### config.mk
export PLATFORM = asap7
export DESIGN_NAME = trap_filter_cfg
export DESIGN_NICKNAME = d
export VERILOG_FILES = /design/src/rtl/trap_filter_cfg.sv
export SDC_FILE = /design/constraint.sdc
export NUM_CORES = 2
export LEC_CHECK = 0
export ABC_AREA = 1
export BUFFER_PORTS_ARGS = -buffer_cell BUFx3_ASAP7_75t_R
export CORE_ASPECT_RATIO = 0.6
export CORE_MARGIN = 0.5
export CORE_UTILIZATION = 35
export CORNER = TC
export DETAILED_ROUTE_END_ITERATION = 6
export REMOVE_ABC_BUFFERS = 1
export SLEW_MARGIN = 10
export SYNTH_ARGS = -nofsm -noshare
export SYNTH_HDL_FRONTEND = slang
export SYNTH_SLANG_ARGS = --single-unit
### constraint.sdc
# times in ps, capacitances in fF
create_clock -name clk -period 2040 [get_ports clk]
set_input_delay 408 -clock clk [delete_from_list [all_inputs] [get_ports clk]]
set_output_delay 408 -clock clk [all_outputs]
set_load 2 [all_outputs]
### src/rtl/trap_filter_cfg.sv
// rtl/trap_filter_cfg.sv - run-time configurable trapezoidal shaper with FILL/RUN settle tracking
module trap_filter_cfg #(
    parameter int DATA_W = 12,
    parameter int ACC_W  = 48,
    parameter int K_MAX  = 64,
    parameter int L_MAX  = 64,
    parameter int K_DEF  = 8,
    parameter int L_DEF  = 4,
    parameter int M1     = 256,
    parameter int M2     = 1,
    parameter int SHIFT  = 8,
    localparam int KW    = $clog2(K_MAX + 1),
    localparam int LW    = $clog2(L_MAX + 1)
) (
    input  logic              clk,
    input  logic              reset,
    input  logic              cfg_load,
    input  logic [KW-1:0]     cfg_k,
    input  logic [LW-1:0]     cfg_l,
    output logic              cfg_err,
    input  logic              in_valid,
    input  logic [DATA_W-1:0] input_data,
    output logic              out_valid,
    output logic [DATA_W-1:0] output_data,
    output logic              out_settled,
    output logic              out_sat
);
    localparam int KAW = (K_MAX > 1) ? $clog2(K_MAX) : 1;
    localparam int LAW = (L_MAX > 1) ? $clog2(L_MAX) : 1;
    localparam int CW  = $clog2(K_MAX + L_MAX + 4);
    localparam logic signed [ACC_W-1:0] M1_A  = ACC_W'(M1);
    localparam logic signed [ACC_W-1:0] M2_A  = ACC_W'(M2);
    localparam logic signed [ACC_W-1:0] Y_MAX = ACC_W'((1 << DATA_W) - 1);

    typedef enum logic {ST_FILL, ST_RUN} state_t;
    state_t state_q, state_d;

    logic [KW-1:0]           k_q;
    logic [LW-1:0]           l_q;
    logic [CW-1:0]           cnt_q, cnt_d, thr;
    logic [DATA_W-1:0]       xl_q [K_MAX];
    logic signed [DATA_W:0]  dl_q [L_MAX];
    logic                    v1_q, v2_q, v3_q, v4_q, st1_q, st2_q, st3_q, st4_q;
    logic signed [ACC_W-1:0] pd_q, p_q, q_q, m1p_q, s_q;

    logic                    cfg_ok, run, tag, y_sat;
    logic [KW-1:0]           k_eff;
    logic [LW-1:0]           l_eff;
    logic [KAW-1:0]          k_idx;
    logic [LAW-1:0]          l_idx;
    logic signed [DATA_W:0]  x_new, x_last, x_old, d1_now, d1_old, dk;
    logic signed [ACC_W-1:0] k_s, dk_s, d1_s, pd, y;
    logic [DATA_W-1:0]       y_clamp;

    // An accepted config takes effect on the same edge, so the sample beside it sees zero history.
    always_comb begin
        cfg_ok = cfg_load && (cfg_k != '0) && (cfg_k <= KW'(K_MAX)) && (cfg_l <= LW'(L_MAX));
        k_eff  = cfg_ok ? cfg_k : k_q;
        l_eff  = cfg_ok ? cfg_l : l_q;
        k_idx  = KAW'(k_eff - KW'(1));
        l_idx  = LAW'(l_eff - LW'(1));
        x_new  = {1'b0, input_data};
        x_last = cfg_ok ? '0 : {1'b0, xl_q[0]};
        x_old  = cfg_ok ? '0 : {1'b0, xl_q[k_idx]};
        d1_now = x_new - x_last;
        d1_old = (l_eff == '0) ? d1_now : (cfg_ok ? '0 : dl_q[l_idx]);
        dk     = x_new - x_old;
        k_s    = ACC_W'(k_eff);
        dk_s   = ACC_W'(dk);
        d1_s   = ACC_W'(d1_old);
        pd     = dk_s - k_s * d1_s;
        thr    = (CW'(k_q) > CW'(l_q) + CW'(1)) ? CW'(k_q) : CW'(l_q) + CW'(1);
        tag    = !cfg_ok && (run || (cnt_q > thr));
    end

    always_comb begin
        y       = s_q >>> SHIFT;
        y_sat   = y[ACC_W-1] || (y > Y_MAX);
        y_clamp = y[ACC_W-1] ? '0 : ((y > Y_MAX) ? '1 : y[DATA_W-1:0]);
    end

    always_ff @(posedge clk) begin
        if (reset) state_q <= ST_FILL;
        else       state_q <= state_d;
    end

    always_comb begin
        state_d = state_q;
        case (state_q)
            ST_FILL: if (cfg_ok) state_d = ST_FILL; else if (cnt_q > thr) state_d = ST_RUN;
            ST_RUN:  if (cfg_ok) state_d = ST_FILL;
            default: state_d = ST_FILL;
        endcase
    end

    always_comb begin
        run = (state_q == ST_RUN);
    end

    always_comb begin
        cnt_d = cnt_q;
        if (cfg_ok)                cnt_d = in_valid ? CW'(1) : '0;
        else if (in_valid && !run) cnt_d = cnt_q + CW'(1);
    end

    always_ff @(posedge clk) begin
        if (reset) begin
            k_q   <= KW'(K_DEF);
            l_q   <= LW'(L_DEF);
            cnt_q <= '0;
            for (int i = 0; i < K_MAX; i++) xl_q[i] <= '0;
            for (int i = 0; i < L_MAX; i++) dl_q[i] <= '0;
            {v1_q, v2_q, v3_q, v4_q, st1_q, st2_q, st3_q, st4_q} <= '0;
            pd_q        <= '0;
            p_q         <= '0;
            q_q         <= '0;
            m1p_q       <= '0;
            s_q         <= '0;
            cfg_err     <= 1'b0;
            out_valid   <= 1'b0;
            output_data <= '0;
            out_settled <= 1'b0;
            out_sat     <= 1'b0;
        end else begin
            cnt_q   <= cnt_d;
            cfg_err <= cfg_load && !cfg_ok;
            if (cfg_ok) begin
                k_q <= cfg_k;
                l_q <= cfg_l;
                for (int i = 0; i < K_MAX; i++) xl_q[i] <= '0;
                for (int i = 0; i < L_MAX; i++) dl_q[i] <= '0;
            end
            if (in_valid) begin
                xl_q[0] <= input_data;
                dl_q[0] <= d1_now;
                for (int i = 1; i < K_MAX; i++) xl_q[i] <= cfg_ok ? '0 : xl_q[i-1];
                for (int i = 1; i < L_MAX; i++) dl_q[i] <= cfg_ok ? '0 : dl_q[i-1];
                pd_q <= pd;
            end
            // Samples already past stage 0 are dropped on a config change; the one leaving s now still emits.
            v1_q  <= in_valid;
            v2_q  <= v1_q && !cfg_ok;
            v3_q  <= v2_q && !cfg_ok;
            v4_q  <= v3_q && !cfg_ok;
            st1_q <= tag;
            st2_q <= st1_q;
            st3_q <= st2_q;
            st4_q <= st3_q;
            if (cfg_ok)    p_q <= '0;
            else if (v1_q) p_q <= p_q + pd_q;
            if (cfg_ok)    q_q <= '0;
            else if (v2_q) q_q <= q_q + M2_A * p_q;
            if (v2_q)      m1p_q <= M1_A * p_q;
            if (cfg_ok)    s_q <= '0;
            else if (v3_q) s_q <= s_q + q_q + m1p_q;
            out_valid <= v4_q;
            if (v4_q) begin
                output_data <= y_clamp;
                out_settled <= st4_q;
                out_sat     <= y_sat;
            end
        end
    end
endmodule
Yosys cells after proc, flatten, opt, wreduce, memory -nomap -nowiden:

Memories as Yosys holds them, arrays and structs flattened.
Index checks and enable logic that the tools add are counted.

* add/subtract/negate cells: 11
* $mul: 1
* order comparisons: 5
* muxes and demuxes: 406
* bitwise gates (word level): 257
* reduce and logical (&&, ||, !) cells: 17

Operators by type and width (count)
* 13-bit 2-to-1 mux: 193
* 12-bit 2-to-1 mux: 195
* 1-bit bitwise OR: 256
* 48-bit adder: 4
* 40-bit by 13-bit greater-than comparator with 1-bit output (second input constant): 1
* 12-bit by 12-bit subtractor with 13-bit output: 2
* 8-bit 2-to-1 mux: 3
* 13-bit by 21-bit subtractor with 22-bit output: 1
* 8-bit by 13-bit multiplier with 21-bit output: 1
* 7-bit <= comparator (second input constant): 2
* 7-bit 2-to-1 mux: 2
* 1-bit 2-to-1 mux: 12
* 6-bit by 1-bit subtractor with 6-bit output (second input constant): 2
* 1-bit logical AND: 9
* 7-bit by 1-bit adder with 8-bit output (second input constant): 1
* 8-bit by 1-bit adder with 8-bit output (second input constant): 1
* 7-bit by 8-bit greater-than comparator with 1-bit output: 1
* 8-bit greater-than comparator: 1
* 7-bit logical NOT: 1
* 7-bit nonzero test: 1
* 1-bit logical NOT: 2
* 1-bit logical OR: 2
* 1-bit case mux with 2 select lines: 1
* 2-bit nonzero test: 1
* 2 further kinds: 2

* register bits after elaboration: 279
* RAM bits: 1600
* input bits: 30
* output and inout port bits: 16
* word-level logic and storage cells: 721
* memories kept: 2

Memory list
* dl_q: words 64, width 13, rd ports 64, clocked after memory_dff 0, wr ports 64, RTL line 42 `logic signed [DATA_W:0] dl_q [L_MAX];`
* xl_q: words 64, width 12, rd ports 64, clocked after memory_dff 0, wr ports 64, RTL line 41 `logic [DATA_W-1:0] xl_q [K_MAX];`

Logic depth before layout (Yosys ltp):

An unclocked memory read counts as a cell.

* depth after elaboration: 11
* gate-level depth with buffers: 43
* depth with buffers taken out: 37

Worst setup path after synthesis:

No wires, ideal clock.

* path kind: in2reg
* start: input port cfg_k[3]
* end: register pd_q[17]
* setup time: 21.2 ps
* arrival: 1540.1 ps
* path slack: 478.7 ps
* stages: 39
* cells stage by stage: NOR2x1 NAND2x2 NOR2x1 INVx1 NAND2x2 NOR2x2 BUFx4f NAND2x1 NAND2x2 NOR2x1 NOR2x1 BUFx2 BUFx2 BUFx2 BUFx2 BUFx2 AOI22x1 OA211x2 [... 3 more ...] AOI21x1 NOR2x1 INVx1 NAND2x1 FAx1 FAx1 XOR2x2 FAx1 FAx1 XNOR2x2 AO21x1 INVx1 OAI21x1 AOI21x1 OAI21x1 AOI21x1 XOR2x2 OAI21x1

* cells in the longest elaborated chain, start to end: 11
* elaborated cells between the ends (all ways): 20
* those cells by class: add/sub (5); mul (1); order compare (1); mux (6); reduce/logical (5); memory (2)

Ends and longest elaborated chain
* start, declared: RTL line 18 `input logic [KW-1:0] cfg_k,`
* parallel branches: the longest is 10 deep, another holds 8-bit by 13-bit multiplier with 21-bit output
* 13-bit by 21-bit subtractor with 22-bit output (*): RTL line 71 `pd = dk_s - k_s * d1_s;`
* end signal, assigned: RTL line 138 `pd_q <= pd;`
* end, declared: RTL line 44 `logic signed [ACC_W-1:0] pd_q, p_q, q_q, m1p_q, s_q;`

Every way passes the cells marked *.
A chain may end at the register's enable or synchronous reset.

Final worst setup path:

* start: input port cfg_k[0]
* end: register pd_q[13]

Same word-level chain as after synthesis.

==> results.cfg <==
[sta]
fin_crit_sh = 0.8633
setup_tns_ps = 0
tightest_slew_ps = 553.6
rsz0062_at_grt = no
hold_viol = 0
layout_setup_ws_ps = 278.9
clock.fmax_ghz = 0.5678
maxSlewViolCount = 292
relSlewSlack = -0.7299
clock_skew_ps = 19.43
fin_crit_ps = 1761
setup_viol = 0

[critical_path]
critPathMaxFanout = 86
r2r_setup_slack_ps = 698
crit_family = simple AND/OR/NAND/NOR gates
critical_path.max_stage_delay_ps = 112
cp_num_cells = 37
cp.arrival_ps = 1843
endpoint_kind = flip-flop
critical_path.startpoint = cfg_k[0]
path_class = in -> reg
cp-endpoint = pd_q[13]
r2r-end = pd_q[13]
startpoint_type = input port
required_ps = 2122
crit_buf_inv = 8
cp_common_cell = NOR2x1
cp_slowest_cell = NAND2x2
r2r-start = l_q[0]
r2r_cells = 30

[clock_network]
cts_setup_buffers = 0
h-tree-depth = 3
clockBufferDepth = 3
ctsRootBufferMaster = BUFx16f
cts_tree = done
cts_buffers = 93
cts_hold_buffers = 0
clock_latency_ps = 120
ctsResizeCount = 0
cts_sinks = 1850
clk_pin_slew_ps = 19

[logic_synthesis]
synth-main-ff-cell = DFFHQNx1
postSynthAreaPerCell_um2 = 0.1256
ys_seq_area_frac = 0.3884
ys_ff_latch = 1850
yosysWarnings = 1
synth_top_area_share = 0.3884
synthTopCellsByArea = DFFHQNx1 39%, AO32x1 14%, INVx1 6.6%
synth.largest_area_cell = DFFHQNx1
yosysMostFrequentCell = INVx1
syn-instance-count = 11060
async_flop_share = 0
yosys-top-cells-count = 2097 x INVx1, 1850 x DFFHQNx1, 1707 x AO32x1
synthDistinctLibCells = 43
syn_area_mm2 = 0.001389

[placed_design]
place_ws_ps = 175.3
place_congestion = 0.5633
hpwlAfterDp_um = 19770
numPortBuffers = 45

[route]
drc = 0
vias_per_cell = 8.918
drtIter0Drc = 3855
via_count = 98950
postRouteAntennaNets = 0
drt_wl_total_um = 32280
first_pass_iters = 5
routedWlPerCell_um = 2.910

[grt]
overflow = 0
grt_pass1_wl_um = 47870
grt_pass1_vias = 80840
grt_use_total = 0.09021
grt_start_max_net_pins = 243

[finish]
insertedDiodeCount = 0
fill_cells = 18040
fin_nets = 10540
area_growth_pct = 1.998
utilization = 0.3587
drive_above_1_share = 0.1547

[die]
rows = 180
core-area_mm2 = 0.003950
design.die.area_mm2 = 0.004100
die_x_um = 82.33
start_util = 0.3517
design.portCount = 46
die_h_um = 49.80

[run_status]
status = finished with violations
violations = slew limit

[power]
peakVddDrop_v = 0.001326
leakage_nw = 1276
p_per_area_mw_per_mm2 = 1937

[flow_run]
maxCapViolations = 0

[hold_path]
hp-class = reg -> reg
worst min-delay path by stage:
stage,cells after the start,start,to,slack (ps)
final,1,st3_q,st4_q,39
after global routing,1,st3_q,st4_q,45
after CTS,1,st3_q,st4_q,42
after detailed placement,1,out_settled,out_settled,54
after global placement,1,out_settled,out_settled,54
after floorplan,1,st2_q,st3_q,48
through the flow:
step	instance area (um2)	hold slack, ps	power [mW]	std cells
floorplan	1319	47.69	1.739	10100
global placement	1356	53.86	1.840	10910
detailed placement	1356	53.95	1.841	10910
CTS	1411	41.61	2.751	11080
global route	1417	44.68	2.814	11100
finish	1417	39.44	2.744	11100
logic make-up after synthesis:
family | synth area share
flip-flops | 0.3884
AO/OA/AOI/OAI | 0.3203
AND/OR/NAND/NOR | 0.1145
adder cells (fa/ha/maj) | 0.01904
buffers and inverters | 0.1168
XOR/XNOR | 0.04090
flip-flops by register name, summed over array words and instances, names as in the netlist, 7 cells and up:
signal	flops
xl_q	768
dl_q	832
pd_q	20
l_q	7
cnt_q	8
q_q	48
p_q	48
k_q	7
m1p_q	40
s_q	48
output_data	12
routing by layer:
| layer | GRT usage | share of wire | up-vias | wire [um] |
|---|---|---|---|---|
| M1 | - | - | 37040 | - |
| M2 | 0.2636 | 0.46 | 55060 | 14710 |
| M3 | 0.1521 | 0.42 | 6585 | 13480 |
| M4 | 0.01861 | 0.11 | 265 | 3595 |
| M5 | 0.01053 | 0.016 | 0 | 504 |
| M6 | 0 | 0 | 0 | 0 |
| M7 | 0 | 0 | - | 0 |
layout make-up:
class	count	area, um2	area share
multi-input cells	6148	687.3	0.4852
flip-flops and latches	1850	539.5	0.3808
inverters	2105	92.31	0.06516
clock buffers	143	48.90	0.03452
repair buffers	188	24.67	0.01741
well taps	633	18.46	0.01303
clock inverters	28	5.540	0.003911
placed cells by master (no fill, tap or decap), types with 127 or more instances in the layout:
master / instances
DFFHQNx1: 1847
BUFx3: 128
OA21x2: 363
XOR2x2: 269
OAI21x1: 237
NOR2x1: 690
AO32x1: 1707
INVx1: 2092
AO221x1: 152
AOI22x1: 149
AO21x1: 671
OR3x1: 153
NAND2x1: 466
AOI21x1: 256
FAx1: 127
OA211x2: 162
AND2x2: 310
worst register-to-register path: cells and delay by family (launching register included):
kind                     cells  stage delay [ps]
buffers and inverters        6              235
adder cells (fa/ha/maj)      4              268
AO/OA/AOI/OAI                9              190
flip-flops                   1               72
XOR/XNOR                     3              138
AND/OR/NAND/NOR              8              413
power breakdown:
part / internal (mW) / switching (mW)
clock network: 0.543 / 0.395
logic: 0.294 / 0.404
registers: 1.09 / 0.0140
(Power assumes the default switching activity.)
